File: config.mk
export PLATFORM = asap7
export DESIGN_NAME = op_dispatch_scheduler_flat
export DESIGN_NICKNAME = d
export VERILOG_FILES = /design/src/rtl/op_dispatch_if.sv /design/src/rtl/op_dispatch_scheduler.sv /design/src/flat_wrapper.sv
export SDC_FILE = /design/constraint.sdc
export NUM_CORES = 1
export LEC_CHECK = 0
export BUFFER_PORTS_ARGS = -buffer_cell BUFx2_ASAP7_75t_R
export CORE_MARGIN = 2
export CORE_UTILIZATION = 60
export CORNER = BC
export DETAILED_ROUTE_END_ITERATION = 16
export PLACE_DENSITY = 0.91
export SKIP_CTS_REPAIR_TIMING = 1
export SLEW_MARGIN = 20
export SYNTH_ARGS = -nofsm -noshare
export SYNTH_HDL_FRONTEND = slang
export SYNTH_SLANG_ARGS = --single-unit
File: constraint.sdc
# times in ps, capacitances in fF
create_clock -name clk -period 528 [get_ports clk]
set_input_delay 132 -clock clk [delete_from_list [all_inputs] [get_ports clk]]
set_output_delay 132 -clock clk [all_outputs]
set_load 5 [all_outputs]
File: src/rtl/op_dispatch_if.sv
// Request/dispatch bundle shared by the requesters, the op scheduler and the input synchronizer.
// The slave modport is the scheduler's view; master is the environment driving it.
interface op_dispatch_if #(
  parameter int N_REQ      = 4,
  parameter int FIFO_DEPTH = 8
);
  localparam int CW = $clog2(FIFO_DEPTH) + 1;

  logic [N_REQ-1:0]    req_valid;
  logic [16*N_REQ-1:0] req_op;
  logic [N_REQ-1:0]    req_ready;
  logic [15:0]         idx_op;
  logic                op_valid;
  logic                op_ack;
  logic [15:0]         target_busy;
  logic [CW-1:0]       fifo_count;
  logic                drop_err;
  logic                timeout_err;

  modport master (
    output req_valid, req_op, op_ack, target_busy,
    input  req_ready, idx_op, op_valid, fifo_count, drop_err, timeout_err
  );

  modport slave (
    input  req_valid, req_op, op_ack, target_busy,
    output req_ready, idx_op, op_valid, fifo_count, drop_err, timeout_err
  );
endinterface

File: src/rtl/op_dispatch_scheduler.sv
// Round-robin arbitration of N_REQ op sources into a FIFO, drained one op at a time onto
// the single idx_op path with per-target busy, exclusive-task locking and ack timeout.
module op_dispatch_scheduler #(
  parameter int N_REQ       = 4,
  parameter int FIFO_DEPTH  = 8,
  parameter int ACK_TIMEOUT = 64
) (
  input  logic         clk,
  input  logic         rst_n,
  op_dispatch_if.slave bus
);
  localparam int RW = $clog2(N_REQ);
  localparam int AW = $clog2(FIFO_DEPTH);
  localparam int TW = $clog2(ACK_TIMEOUT);
  localparam logic [AW:0]   PTR_ONE   = 1;
  localparam logic [TW-1:0] TMR_ONE   = 1;
  localparam logic [TW-1:0] TMR_LAST  = TW'(ACK_TIMEOUT - 1);
  localparam logic [AW:0]   DEPTH_VAL = (AW + 1)'(FIFO_DEPTH);

  typedef enum logic {IDLE, ISSUE} state_e;

  state_e          state_q, state_d;
  logic [RW-1:0]   rrPtr_q;
  logic [AW:0]     wrPtr_q, rdPtr_q;
  logic [15:0]     mem_q [FIFO_DEPTH];
  logic [15:0]     idxOp_q, idxOp_d;
  logic            opValid_q, opValid_d;
  logic [TW-1:0]   timer_q, timer_d;
  logic            exclLock_q, exclLock_d;
  logic [3:0]      lockTid_q, lockTid_d;
  logic            timeoutErr_q, timeoutErr_d;
  logic            dropErr_q;

  logic [AW:0]     count;
  logic            fifoFull, fifoEmpty;
  logic [N_REQ-1:0] hiMask, hiReq;
  logic            grantAny;
  logic [RW-1:0]   grantIdx;
  logic [15:0]     grantOp;
  logic            opLegal, push, pop;
  logic [15:0]     head;
  logic [3:0]      headTid;

  function automatic logic isExcl(input logic [3:0] tid);
    return (tid >= 4'd4) && (tid <= 4'd6);
  endfunction

  assign count     = wrPtr_q - rdPtr_q;
  assign fifoFull  = (count == DEPTH_VAL);
  assign fifoEmpty = (count == '0);
  assign head      = mem_q[rdPtr_q[AW-1:0]];
  assign headTid   = head[11:8];

  // Prefer the lowest requester at or above the pointer, else wrap to the lowest overall.
  always_comb begin
    grantAny = 1'b0;
    grantIdx = '0;
    grantOp  = '0;
    hiMask   = '0;
    for (int i = 0; i < N_REQ; i++) hiMask[i] = (i >= int'(rrPtr_q));
    hiReq = bus.req_valid & hiMask;
    for (int i = N_REQ - 1; i >= 0; i--) begin
      if (bus.req_valid[i]) begin
        grantAny = 1'b1;
        grantIdx = RW'(i);
      end
    end
    for (int i = N_REQ - 1; i >= 0; i--) begin
      if (hiReq[i]) grantIdx = RW'(i);
    end
    if (fifoFull || !rst_n) grantAny = 1'b0;
    for (int i = 0; i < N_REQ; i++) begin
      if (grantIdx == RW'(i)) grantOp = bus.req_op[16*i +: 16];
    end
  end

  assign opLegal = ((grantOp[11:8] >= 4'd1)  && (grantOp[11:8] <= 4'd6))  ||
                   ((grantOp[11:8] >= 4'd10) && (grantOp[11:8] <= 4'd12)) ||
                   ((grantOp[11:8] == 4'd0)  && (grantOp[7:4] == 4'hF));
  assign push = grantAny && opLegal;

  always_comb begin
    state_d      = state_q;
    idxOp_d      = idxOp_q;
    opValid_d    = opValid_q;
    timer_d      = timer_q;
    exclLock_d   = exclLock_q;
    lockTid_d    = lockTid_q;
    timeoutErr_d = 1'b0;
    pop          = 1'b0;
    if (exclLock_q && !bus.target_busy[lockTid_q]) exclLock_d = 1'b0;
    case (state_q)
      IDLE: begin
        if (!fifoEmpty && !bus.target_busy[headTid] && !(exclLock_q && isExcl(headTid))) begin
          pop       = 1'b1;
          idxOp_d   = head;
          opValid_d = 1'b1;
          timer_d   = '0;
          state_d   = ISSUE;
        end
      end
      ISSUE: begin
        if (bus.op_ack) begin
          idxOp_d   = '0;
          opValid_d = 1'b0;
          state_d   = IDLE;
          if (isExcl(idxOp_q[11:8])) begin
            exclLock_d = 1'b1;
            lockTid_d  = idxOp_q[11:8];
          end
        end else if (timer_q == TMR_LAST) begin
          idxOp_d      = '0;
          opValid_d    = 1'b0;
          timeoutErr_d = 1'b1;
          state_d      = IDLE;
        end else begin
          timer_d = timer_q + TMR_ONE;
        end
      end
      default: state_d = IDLE;
    endcase
  end

  always_ff @(posedge clk or negedge rst_n) begin
    if (!rst_n) begin
      state_q      <= IDLE;
      idxOp_q      <= '0;
      opValid_q    <= 1'b0;
      timer_q      <= '0;
      exclLock_q   <= 1'b0;
      lockTid_q    <= '0;
      timeoutErr_q <= 1'b0;
      dropErr_q    <= 1'b0;
      rrPtr_q      <= '0;
      wrPtr_q      <= '0;
      rdPtr_q      <= '0;
    end else begin
      state_q      <= state_d;
      idxOp_q      <= idxOp_d;
      opValid_q    <= opValid_d;
      timer_q      <= timer_d;
      exclLock_q   <= exclLock_d;
      lockTid_q    <= lockTid_d;
      timeoutErr_q <= timeoutErr_d;
      dropErr_q    <= grantAny && !opLegal;
      if (grantAny) rrPtr_q <= (grantIdx == RW'(N_REQ - 1)) ? '0 : grantIdx + RW'(1);
      if (push) wrPtr_q <= wrPtr_q + PTR_ONE;
      if (pop) rdPtr_q <= rdPtr_q + PTR_ONE;
    end
  end

  // Storage needs no reset: entries are only read between the reset-cleared pointers.
  always_ff @(posedge clk) begin
    if (push) mem_q[wrPtr_q[AW-1:0]] <= grantOp;
  end

  assign bus.req_ready   = grantAny ? (N_REQ'(1) << grantIdx) : '0;
  assign bus.idx_op      = idxOp_q;
  assign bus.op_valid    = opValid_q;
  assign bus.fifo_count  = count;
  assign bus.drop_err    = dropErr_q;
  assign bus.timeout_err = timeoutErr_q;
endmodule
File: src/flat_wrapper.sv
// flat-port wrapper written by rule: the top's interface ports become plain ports
module op_dispatch_scheduler_flat 
#(
  parameter int N_REQ       = 4,
  parameter int FIFO_DEPTH  = 8,
  parameter int ACK_TIMEOUT = 64
)
  (clk, rst_n, bus_req_valid, bus_req_op, bus_op_ack, bus_target_busy, bus_req_ready, bus_idx_op, bus_op_valid, bus_fifo_count, bus_drop_err, bus_timeout_err);
  op_dispatch_if #(.N_REQ(N_REQ), .FIFO_DEPTH(FIFO_DEPTH)) bus_i ();
  input  logic clk;
  input  logic rst_n;
  input wire logic [$bits(bus_i.req_valid)-1:0] bus_req_valid;
  input wire logic [$bits(bus_i.req_op)-1:0] bus_req_op;
  input wire logic [$bits(bus_i.op_ack)-1:0] bus_op_ack;
  input wire logic [$bits(bus_i.target_busy)-1:0] bus_target_busy;
  output wire logic [$bits(bus_i.req_ready)-1:0] bus_req_ready;
  output wire logic [$bits(bus_i.idx_op)-1:0] bus_idx_op;
  output wire logic [$bits(bus_i.op_valid)-1:0] bus_op_valid;
  output wire logic [$bits(bus_i.fifo_count)-1:0] bus_fifo_count;
  output wire logic [$bits(bus_i.drop_err)-1:0] bus_drop_err;
  output wire logic [$bits(bus_i.timeout_err)-1:0] bus_timeout_err;
  assign bus_i.req_valid = bus_req_valid;
  assign bus_i.req_op = bus_req_op;
  assign bus_i.op_ack = bus_op_ack;
  assign bus_i.target_busy = bus_target_busy;
  assign bus_req_ready = bus_i.req_ready;
  assign bus_idx_op = bus_i.idx_op;
  assign bus_op_valid = bus_i.op_valid;
  assign bus_fifo_count = bus_i.fifo_count;
  assign bus_drop_err = bus_i.drop_err;
  assign bus_timeout_err = bus_i.timeout_err;
  op_dispatch_scheduler #(.N_REQ(N_REQ), .FIFO_DEPTH(FIFO_DEPTH), .ACK_TIMEOUT(ACK_TIMEOUT)) u_core (.clk(clk), .rst_n(rst_n), .bus(bus_i));
endmodule
==> impl_metrics.json, run 1 <==
{
  "status": "completed",
  "clock-root-buffer": "BUFx4",
  "yosysTopAreaCellShare_pct": 25.8,
  "gp_routability_congestion": 0.584,
  "worstPathArrival_ps": 367,
  "synth_xor_xnor_area_share_pct": 1.22,
  "power_leakage_uw": 0.0905,
  "synthArstFlopShare_pct": 24.3,
  "ctsLongestPathBuffers": 2,
  "finalWirelength_mm": 3.12,
  "global_route_wire_length_before_repair_mm": 4.88,
  "design.die.area_um2": 382,
  "maximum_vdd_drop_mv": 9.96,
  "synth-adder-area-share_pct": 0.282,
  "post-route-min-period_ps": 499,
  "timing.final.ws_setup_ps": 29.2,
  "grt.overflow.total": 0,
  "postSynthRegisterBits": 169,
  "slew_worst_pin_ps": 124,
  "ys_dominant_reg_cell": "DFFHQNx1",
  "cp_data_required_time_ps": 396,
  "rsz0062_at_grt": "no",
  "route.layer.m2.wl_mm": 1.08,
  "dpl.cell_count": 1269,
  "largest_net_degree_at_the_start_of_global_routing": 87,
  "drv_slew": 0,
  "start_util_pct": 62.0,
  "synth_compound_area_share_pct": 30.5,
  "simple_logic_cell_fraction_of_the_synthesized_area_pct": 22.3,
  "min-delay-path-class": "reg -> reg",
  "fin_util_pct": 67.5,
  "count_of_port_buffers_added_during_placement": 113,
  "kind_of_end_point_of_the_critical_path": "output port",
  "mapped_area_um2": 145,
  "timing.critical_path.fanout_max": 12,
  "detail_route.vias_per_cell": 8.02,
  "drt.antenna.violating_nets": 0,
  "number_of_global_route_vias_before_repair": 9519,
  "layout.cells.non_filler": 1300,
  "finalInstanceArea_um2": 158,
  "p_per_area_nw_per_um2": 22800,
  "sequential_cell_area_um2": 52.9,
  "finalSetupViolations": 0,
  "ys.warnings.count": 1,
  "final.setup.tns_ps": 0,
  "dpl_worst_slack_ps": 59.5,
  "m4WireLength_um": 420,
  "final_min_period_over_clock_period_pct": 94.5,
  "cap_violations": 0,
  "fin_nets": 1265,
  "synth_top_cell_by_area": "DFFHQNx1",
  "finalClockSkew_ps": 4.41,
  "detailedPlacementHpwl_mm": 2.30,
  "timing_worst_setup_path_type": "reg -> out",
  "cts_tree": "done",
  "worst_skew_pair.late_latency_ps": 64,
  "clock_tree.htree_level_count": 4,
  "fillCellCount": 1120,
  "core_area_um2": 234,
  "synthDistinctLibCells": 44,
  "route.vias.total": 10400,
  "dpl-instance-area_um2": 152,
  "multi_input_comb_area_um2": 78.8,
  "layout-area-overhead-vs-synth_pct": 8.87,
  "largest_cells_by_area_after_synthesis": "DFFHQNx1 (26%), AOI22x1 (13%), DFFASRHQNx1 (11%)",
  "drt-initial-drc-count": 282,
  "achievable-frequency_mhz": 2000,
  "die_x_um": 19.5,
  "drive_gt1_share_pct": 35.4,
  "die_y_um": 19.5,
  "wl_per_cell_um": 2.40,
  "clk_sink_count": 169,
  "slew_headroom_pct": 61.4,
  "synth_comb_area_leader": "compound AO/OA/AOI/OAI gates",
  "timing.final.hold_violations": 0,
  "syn-mean-instance-area_um2": 0.135,
  "antenna_cell_count": 0,
  "cts-buffers-inserted": 17,
  "num_io_pins": 114,
  "routed-wl-m3_mm": 1.52,
  "floorplan.rows": 56,
  "critical_path.startpoint_type": "flop",
  "drt_pre_antenna_iters": 4,
  "synth_seq_area_share_pct": 36.5,
  "clk_transition_reported_paths_ps": 16,
  "post-route-drc-count": 0,
  "global_route.usage.total_pct": 9.63,
  "synth_cells": 1070
}
-- metrics by stage --
step,hold slack [ps],total power [uW]
after floorplan,33.2,2890
after global placement,34.0,3050
after detailed placement,34.3,3090
after CTS,34.5,3580
after global routing,35.2,3690
final,34.3,3590
-- path summary, 6_finish.rpt --
check	endpoint	start	cells after the start	slack, ps
setup / recovery	bus_req_ready[3]	u_core.wrPtr_q[0]	9	29
hold / removal	u_core.mem_q[3][10]	u_core.mem_q[3][10]	1	34
setup reg to reg	u_core.mem_q[6][2]	u_core.wrPtr_q[0]	11	99
hold reg to reg	u_core.mem_q[3][10]	u_core.mem_q[3][10]	1	34
max in group asynchronous	u_core.wrPtr_q[1]	rst_n	2	397
min in group asynchronous	u_core.lockTid_q[3]	rst_n	2	95
-- registers in the layout, indices dropped and copies added, names as in the netlist --
register / cells
u_core.lockTid_q: 4
u_core.bus.idx_op: 16
u_core.state_q: 1
u_core.bus.drop_err: 1
u_core.mem_q: 128
u_core.wrPtr_q: 4
u_core.timer_q: 6
u_core.rdPtr_q: 4
u_core.rrPtr_q: 2
u_core.bus.timeout_err: 1
u_core.bus.op_valid: 1
u_core.exclLock_q: 1
-- power breakdown --
part           total, uW  internal (uW)  switching [uW]
Combinational       2000            870            1130
Sequential          1080            876             208
Clock                502            303             198
-- layout make-up --
type                            instances  area share [%]
Tap cell                              112            2.07
Multi-Input combinational cell        726            50.0
Sequential cell                       169            33.5
Clock buffer                           23            3.41
Tie cell                               41            1.14
Timing Repair Buffer                  146            7.28
Inverter                               75            2.11
Clock inverter                          8           0.508
-- critical path: stages (launching register included) --
cell         delay (ps)
DFFASRHQNx1          72
AND2x2               31
FAx1                 15
INVx1                14
FAx1                 46
OR3x1                34
INVx1                12
AOI21x1              26
AND2x2               27
BUFx2                20
-- cell usage after synthesis, types with 3 or more instances --
master / instances
OR3x1: 35
AND4x1: 3
OAI21x1: 17
XOR2x2: 5
INVx1: 72
AOI221x1: 4
BUFx12f: 6
BUFx2: 52
INVx2: 3
AOI22x1: 130
AO32x1: 9
DFFHQNx1: 128
AO221x1: 11
NOR2x1: 68
XNOR2x2: 6
BUFx6f: 14
DFFASRHQNx1: 41
NAND2x1: 67
AOI21x1: 19
BUFx4: 4
OR2x2: 26
OR4x1: 6
AO21x1: 62
OA211x2: 47
BUFx3: 21
OA21x2: 21
AND2x2: 122
AO22x1: 7
AND3x1: 34
AOI211x1: 9
-- metal layers --
layer	GRT usage, %	part of all wire (%)	up-vias
M7	0	0	-
M6	0	0	0
M5	2.60	3.3	0
M4	2.99	13	91
M3	19.5	49	787
M2	21.7	35	5644
M1	-	-	3909
-- cell families (layout without fill, tap and decap cells) --
logic type	after synthesis	in the layout
and+or+nand+nor	365	365
AOI/OAI and AO/OA	348	348
buffers and inverters	174	252
DFF	169	169
xor gates and xnor gates	11	11
adders and majority gates	2	2
other	1	41
-- cells in the final DEF (no fill, tap or decap), drive strengths merged, types with 3 or more instances in the layout --
master,count
OA21,21
AND3,34
BUF,169
NAND2,67
AOI21,19
TIEHI,41
AO32,9
XOR2,5
OR4,6
AO21,63
OR3,35
OAI21,17
OA211,47
AOI211,9
NOR2,69
AND2,123
AOI221,4
DFFASRHQN,41
AND4,3
AO221,11
AO22,8
OR2,26
XNOR2,6
INV,83
AOI22,130
DFFHQN,128
(Power assumes the default switching activity.)
==> inputs of run 2 (changes only) <==
--- a/config.mk
+++ b/config.mk
@@ -10,7 +10,7 @@
 export CORE_UTILIZATION = 60
 export CORNER = BC
 export DETAILED_ROUTE_END_ITERATION = 16
-export PLACE_DENSITY = 0.91
+export PLACE_DENSITY = 0.82
 export SKIP_CTS_REPAIR_TIMING = 1
 export SLEW_MARGIN = 20
 export SYNTH_ARGS = -nofsm -noshare
==> run 2 against run 1 <==
Against the previous run: critical path depth did not move; design area barely moved; global-route usage barely moved; largest cell class unchanged; sequential share of layout area barely moved; worst setup slack got worse by 2.1 ps; register-to-register slack got worse by 5 ps; highest routed layer unchanged.
==> impl_metrics.json, run 2 (synthesis results as in run 1) <==
{
  "cp_data_required_time_ps": 396,
  "whs_ps": 34.5,
  "worst_r2r_path_depth": 12,
  "core_area_um2": 234,
  "kind_of_end_point_of_the_critical_path": "output port",
  "achievable-frequency_mhz": 2000,
  "die_x_um": 19.5,
  "num_io_pins": 114,
  "clk_transition_reported_paths_ps": 14,
  "die_y_um": 19.5,
  "min-delay-path-class": "reg -> reg",
  "largest_net_degree_at_the_start_of_global_routing": 87,
  "global_route.usage.total_pct": 9.60,
  "gp_routability_congestion": 0.573,
  "start_util_pct": 62.0,
  "wl_per_cell_um": 2.40,
  "fin_nets": 1258,
  "power_leakage_uw": 0.0909,
  "most-common-layout-cells": "AOI22x1 (130), DFFHQNx1 (128), AND2x2 (122), BUFx2 (113), INVx1 (72)",
  "global_route_wire_length_before_repair_mm": 4.84,
  "timing_worst_setup_path_type": "reg -> out",
  "drt.antenna.violating_nets": 0,
  "worstPathArrival_ps": 369,
  "cap_violations": 0,
  "detail_route.vias_per_cell": 7.90,
  "layout.cells.non_filler": 1294,
  "maximum_vdd_drop_mv": 13.0,
  "number_of_global_route_vias_before_repair": 9266,
  "antenna_cell_count": 0,
  "finalWirelength_mm": 3.10,
  "finalSetupViolations": 0,
  "multi_input_comb_area_um2": 78.8,
  "slew_worst_pin_ps": 155,
  "sequential_cell_area_um2": 52.9,
  "timing.final.hold_violations": 0,
  "fillCellCount": 1170,
  "p_per_area_nw_per_um2": 22800,
  "routed.top_layer": "M5",
  "cts_tree": "done",
  "grt.overflow.total": 0,
  "design.die.area_um2": 382,
  "hold_path_depth": 1,
  "post-route-drc-count": 0,
  "drt_pre_antenna_iters": 4,
  "floorplan.rows": 56,
  "clock_tree.htree_level_count": 4,
  "cts-buffers-inserted": 17,
  "layout-area-overhead-vs-synth_pct": 8.97,
  "clk_sink_count": 169,
  "drive_gt1_share_pct": 35.0,
  "status": "completed",
  "largest_reg_flops": 128,
  "clock-root-buffer": "BUFx4",
  "drt-initial-drc-count": 303,
  "mostFrequentLayoutCell": "AOI22x1",
  "timing.critical_path.fanout_max": 12,
  "ctsLongestPathBuffers": 2,
  "route.vias.total": 10200,
  "post-route-min-period_ps": 501,
  "final.setup.tns_ps": 0,
  "critical_path.startpoint_type": "flop",
  "dpl.cell_count": 1262,
  "routed-wl-m3_mm": 1.49,
  "drv_slew": 0,
  "slew_headroom_pct": 51.5,
  "route.layer.m2.wl_mm": 1.15,
  "count_of_port_buffers_added_during_placement": 113,
  "m4WireLength_um": 363,
  "rsz0062_at_grt": "no",
  "worst_skew_pair.late_latency_ps": 64,
  "final_min_period_over_clock_period_pct": 94.9,
  "detailedPlacementHpwl_mm": 2.27,
  "finalClockSkew_ps": 4.90
}
[run 2: cell types whose count changed in the layout (fill, tap and decap cells not counted), sizes merged]
cell,before,now
BUF,169,163
[run 2: final timing paths]
path / end / slack [ps] / start
setup / recovery: bus_req_ready[0] / 27 / u_core.wrPtr_q[0]
hold / removal: u_core.mem_q[0][5] / 35 / u_core.mem_q[0][5]
setup reg to reg: u_core.mem_q[1][2] / 94 / u_core.wrPtr_q[0]
hold reg to reg: u_core.mem_q[0][5] / 35 / u_core.mem_q[0][5]
max in group asynchronous: u_core.bus.idx_op[2] / 401 / rst_n
min in group asynchronous: u_core.lockTid_q[3] / 95 / rst_n
[run 2: through the flow]
stage | power (uW) | setup WS [ps] | area, um^2 | util [%]
2_1_floorplan | 2890 | 6.79 | 147 | -
3_3_place_gp | 3060 | 59.9 | 151 | 64.8
3_5_place_dp | 3090 | 55.5 | 151 | 64.8
4_1_cts | 3600 | 27.7 | 158 | 67.6
5_1_grt | 3710 | 14.9 | 158 | 67.6
6_report | 3600 | 27.1 | 158 | 67.6
[run 2: layer usage]
metal | up-vias | GRT usage, %
M6 | 0 | 0
M2 | 5560 | 22.5
M4 | 76 | 2.88
M1 | 3896 | -
M5 | 0 | 2.62
M7 | - | 0
M3 | 691 | 18.8
[run 2: worst max-delay path: stages, from the launching register on]
cell and delay [ps]:
DFFASRHQNx1 71, AND2x2 31, FAx1 15, INVx1 14
FAx1 47, OR3x1 34, INVx1 13, AOI21x1 27
AND2x2 27, BUFx2 19
[run 2: report_power, final]
| group | leakage (uW) | switching (uW) | total, uW | internal (uW) |
|---|---|---|---|---|
| clock network | 0.00618 | 201 | 521 | 320 |
| registers | 0.0227 | 209 | 1090 | 876 |
| logic | 0.0620 | 1120 | 2000 | 875 |
[run 2: final cells by class]
type	count	share of cell area, %
sequential	169	33.5
inverter	75	2.11
timing repair buffer	139	7.18
clock inverter	8	0.490
tie	41	1.14
multi-input combinational	726	49.9
tap	112	2.07
clock buffer	24	3.61
==> inputs of run 3 (changes only) <==
--- a/config.mk
+++ b/config.mk
@@ -5,12 +5,12 @@
 export SDC_FILE = /design/constraint.sdc
 export NUM_CORES = 1
 export LEC_CHECK = 0
+export ABC_AREA = 1
 export BUFFER_PORTS_ARGS = -buffer_cell BUFx2_ASAP7_75t_R
 export CORE_MARGIN = 2
-export CORE_UTILIZATION = 60
+export CORE_UTILIZATION = 35
 export CORNER = BC
 export DETAILED_ROUTE_END_ITERATION = 16
-export PLACE_DENSITY = 0.82
 export SKIP_CTS_REPAIR_TIMING = 1
 export SLEW_MARGIN = 20
 export SYNTH_ARGS = -nofsm -noshare
==> run 3 against run 2 <==
Against the previous run: flip-flop and latch count did not move; via count rose by 17%; utilization fell by 28 points; non-clock buffer count rose by 11; count of clock-buffer cells in the layout did not move; largest cell class unchanged; critical path depth rose by 3.
==> impl_metrics.json, run 3 <==
{
  "status": "completed",
  "worst-r2r-setup-slack_ps": 108,
  "global_route.usage.total_pct": 7.29,
  "cp_cell_sequence": "INVx1, NOR2x1, FAx1, INVx1, FAx1, AOI21x1, OA211x2, AND2x2, INVx1, AND3x2, AND2x2, BUFx2",
  "timing.critical_path.fanout_max": 10,
  "cp_data_required_time_ps": 396,
  "number_of_global_route_vias_before_repair": 10700,
  "ys.warnings.count": 1,
  "route.vias.total": 12000,
  "largest_reg_flops": 128,
  "layout.cells.non_filler": 1655,
  "post-route-min-period_ps": 510,
  "routed.top_layer": "M5",
  "num_io_pins": 114,
  "synth_seq_area_share_pct": 31.0,
  "cap_violations": 0,
  "critPathMaxStageDelay_ps": 56,
  "critical_path_buf_inv_count": 4,
  "drt-initial-drc-count": 189,
  "worstPathArrival_ps": 378,
  "clock_tree.htree_level_count": 4,
  "dpl.cell_count": 1621,
  "detailedPlacementHpwl_mm": 2.93,
  "mostFrequentLayoutCell": "INVx1",
  "largest_net_degree_at_the_start_of_global_routing": 61,
  "ys_dominant_reg_cell": "DFFHQNx1",
  "maximum_vdd_drop_mv": 8.01,
  "final.setup.tns_ps": 0,
  "achievable-frequency_mhz": 1960,
  "critical_path.startpoint_type": "flop",
  "synthMostInstantiatedCell": "INVx1",
  "die_x_um": 26.1,
  "total_power_uw": 4120,
  "gp_routability_congestion": 0.562,
  "antenna_cell_count": 0,
  "cts_tree": "done",
  "synthArstFlopShare_pct": 24.3,
  "grt.overflow.total": 0,
  "power_leakage_uw": 0.106,
  "cts-buffers-inserted": 17,
  "critical_path.top_delay_family": "simple AND/OR/NAND/NOR gates",
  "whs_ps": 38.3,
  "synthDistinctLibCells": 35,
  "fillCellCount": 2382,
  "drt_pre_antenna_iters": 4,
  "clock-root-buffer": "BUFx8",
  "start_util_pct": 35.5,
  "count_of_port_buffers_added_during_placement": 113,
  "fin_nets": 1569,
  "detail_route.vias_per_cell": 7.24,
  "finalSetupViolations": 0,
  "die_y_um": 26.1,
  "drv_slew": 0,
  "p_per_area_nw_per_um2": 21800,
  "critical_path.slowest_cell": "DFFASRHQNx1",
  "slew_headroom_pct": 39.0,
  "kind_of_end_point_of_the_critical_path": "output port",
  "final_min_period_over_clock_period_pct": 96.5,
  "syn-mean-instance-area_um2": 0.125,
  "clk_transition_reported_paths_ps": 12,
  "timing.final.hold_violations": 0,
  "wl_per_cell_um": 2.51,
  "worstSetupStartpoint": "u_core.wrPtr_q[0]",
  "route.layer.m2.wl_mm": 1.67,
  "min-delay-path-class": "reg -> reg",
  "floorplan.rows": 81,
  "worst_skew_pair.late_latency_ps": 61,
  "yosysTopAreaCellShare_pct": 21.9,
  "path_common_cell": "INVx1",
  "layout-area-overhead-vs-synth_pct": 10.6,
  "finalClockSkew_ps": 5.47,
  "m4WireLength_um": 365,
  "worst_r2r_startpoint": "u_core.wrPtr_q[0]",
  "routed-wl-m3_mm": 2.01,
  "most-common-layout-cells": "INVx1 (227), NAND2x1 (218), OAI21x1 (177), NAND3x1 (140), DFFHQNx1 (128)",
  "design.die.area_um2": 680,
  "worstHoldStart": "u_core.bus.idx_op[7]",
  "post-route-drc-count": 0,
  "synth_cells": 1368,
  "core_area_um2": 481,
  "postSynthRegisterBits": 169,
  "slew_worst_pin_ps": 195,
  "timing_worst_setup_path_type": "reg -> out",
  "drt.antenna.violating_nets": 0,
  "yosys-top-cells-count": "INVx1 (227), NAND2x1 (218), OAI21x1 (177)",
  "largest_cells_by_area_after_synthesis": "DFFHQNx1 (22%), NAND3x1 (13%), OAI21x1 (12%)",
  "mapped_area_um2": 171,
  "finalWirelength_mm": 4.15,
  "global_route_wire_length_before_repair_mm": 6.19,
  "clk_sink_count": 169,
  "drive_gt1_share_pct": 19.0,
  "rsz0062_at_grt": "no",
  "ctsLongestPathBuffers": 2,
  "synth_top_cell_by_area": "DFFHQNx1"
}
run 3: cell count changes in the layout (fill, tap and decap cells not counted), sizes merged, moves of 23 or more:
cell / delta
OR2: -26
OA211: -33
NAND2: +163
NAND3: +140
AND2: -103
INV: +154
AOI22: -122
OR3: -34
AND3: -23
OAI21: +160
run 3: cells by family after synthesis:
kind of cell               Yosys count  share of synthesized area (%)
AOI/OAI and AO/OA                  362                           24.3
xor gates and xnor gates            10                          0.940
adders and majority gates            2                          0.239
buffers and inverters              326                           11.3
DFF                                169                           31.0
other                                1                         0.0256
and+or+nand+nor                    498                           32.2
run 3: through the flow:
| step | cell area (um^2) | setup WS, ps | utilization (%) |
|---|---|---|---|
| final | 189 | 18.5 | 39.3 |
| after global routing | 189 | 6.20 | 39.3 |
| after CTS | 189 | -1.08 | 39.2 |
| after detailed placement | 180 | 51.3 | 37.5 |
| after global placement | 180 | 54.7 | 37.5 |
| after floorplan | 173 | 1.63 | - |
run 3: layer usage:
layer / vias to the layer above / global-route usage [%]
M1: 4593 / -
M2: 6751 / 17.4
M3: 554 / 14.5
M4: 88 / 2.24
M5: 0 / 1.36
M6: 0 / 0
M7: - / 0
run 3: report_power, final:
part / switching [uW] / internal, uW / total [uW]
logic: 1690 / 810 / 2510
registers: 116 / 846 / 962
clock network: 231 / 423 / 654
run 3: worst register-to-register path, delay by kind of cell, from the launching register on:
family          cells  stage delay [ps]
compound gates      3               75
fa+ha+maj           2               63
buf+inv             5               93
flops               1               56
simple gates        5              122
run 3: final timing paths:
path / endpoint / depth (start not counted)
worst max-delay path: bus_req_ready[3] / 12
worst max register to register: u_core.mem_q[1][13] / 15
worst min register to register: u_core.bus.idx_op[7] / 1
max in group asynchronous: u_core.timer_q[3] / 2
min in group asynchronous: u_core.lockTid_q[1] / 1
worst min-delay path: u_core.bus.idx_op[7] / 1
run 3: final cells by class:
class	count	area (um^2)	share of cell area, %
Multi-Input combinational cell	872	98.5	52.2
Sequential cell	169	52.9	28.0
Timing Repair Buffer	150	12.5	6.63
Inverter	229	10.0	5.32
Clock buffer	24	7.52	3.99
Tap cell	162	4.72	2.50
Tie cell	41	1.79	0.950
Clock inverter	8	0.773	0.409
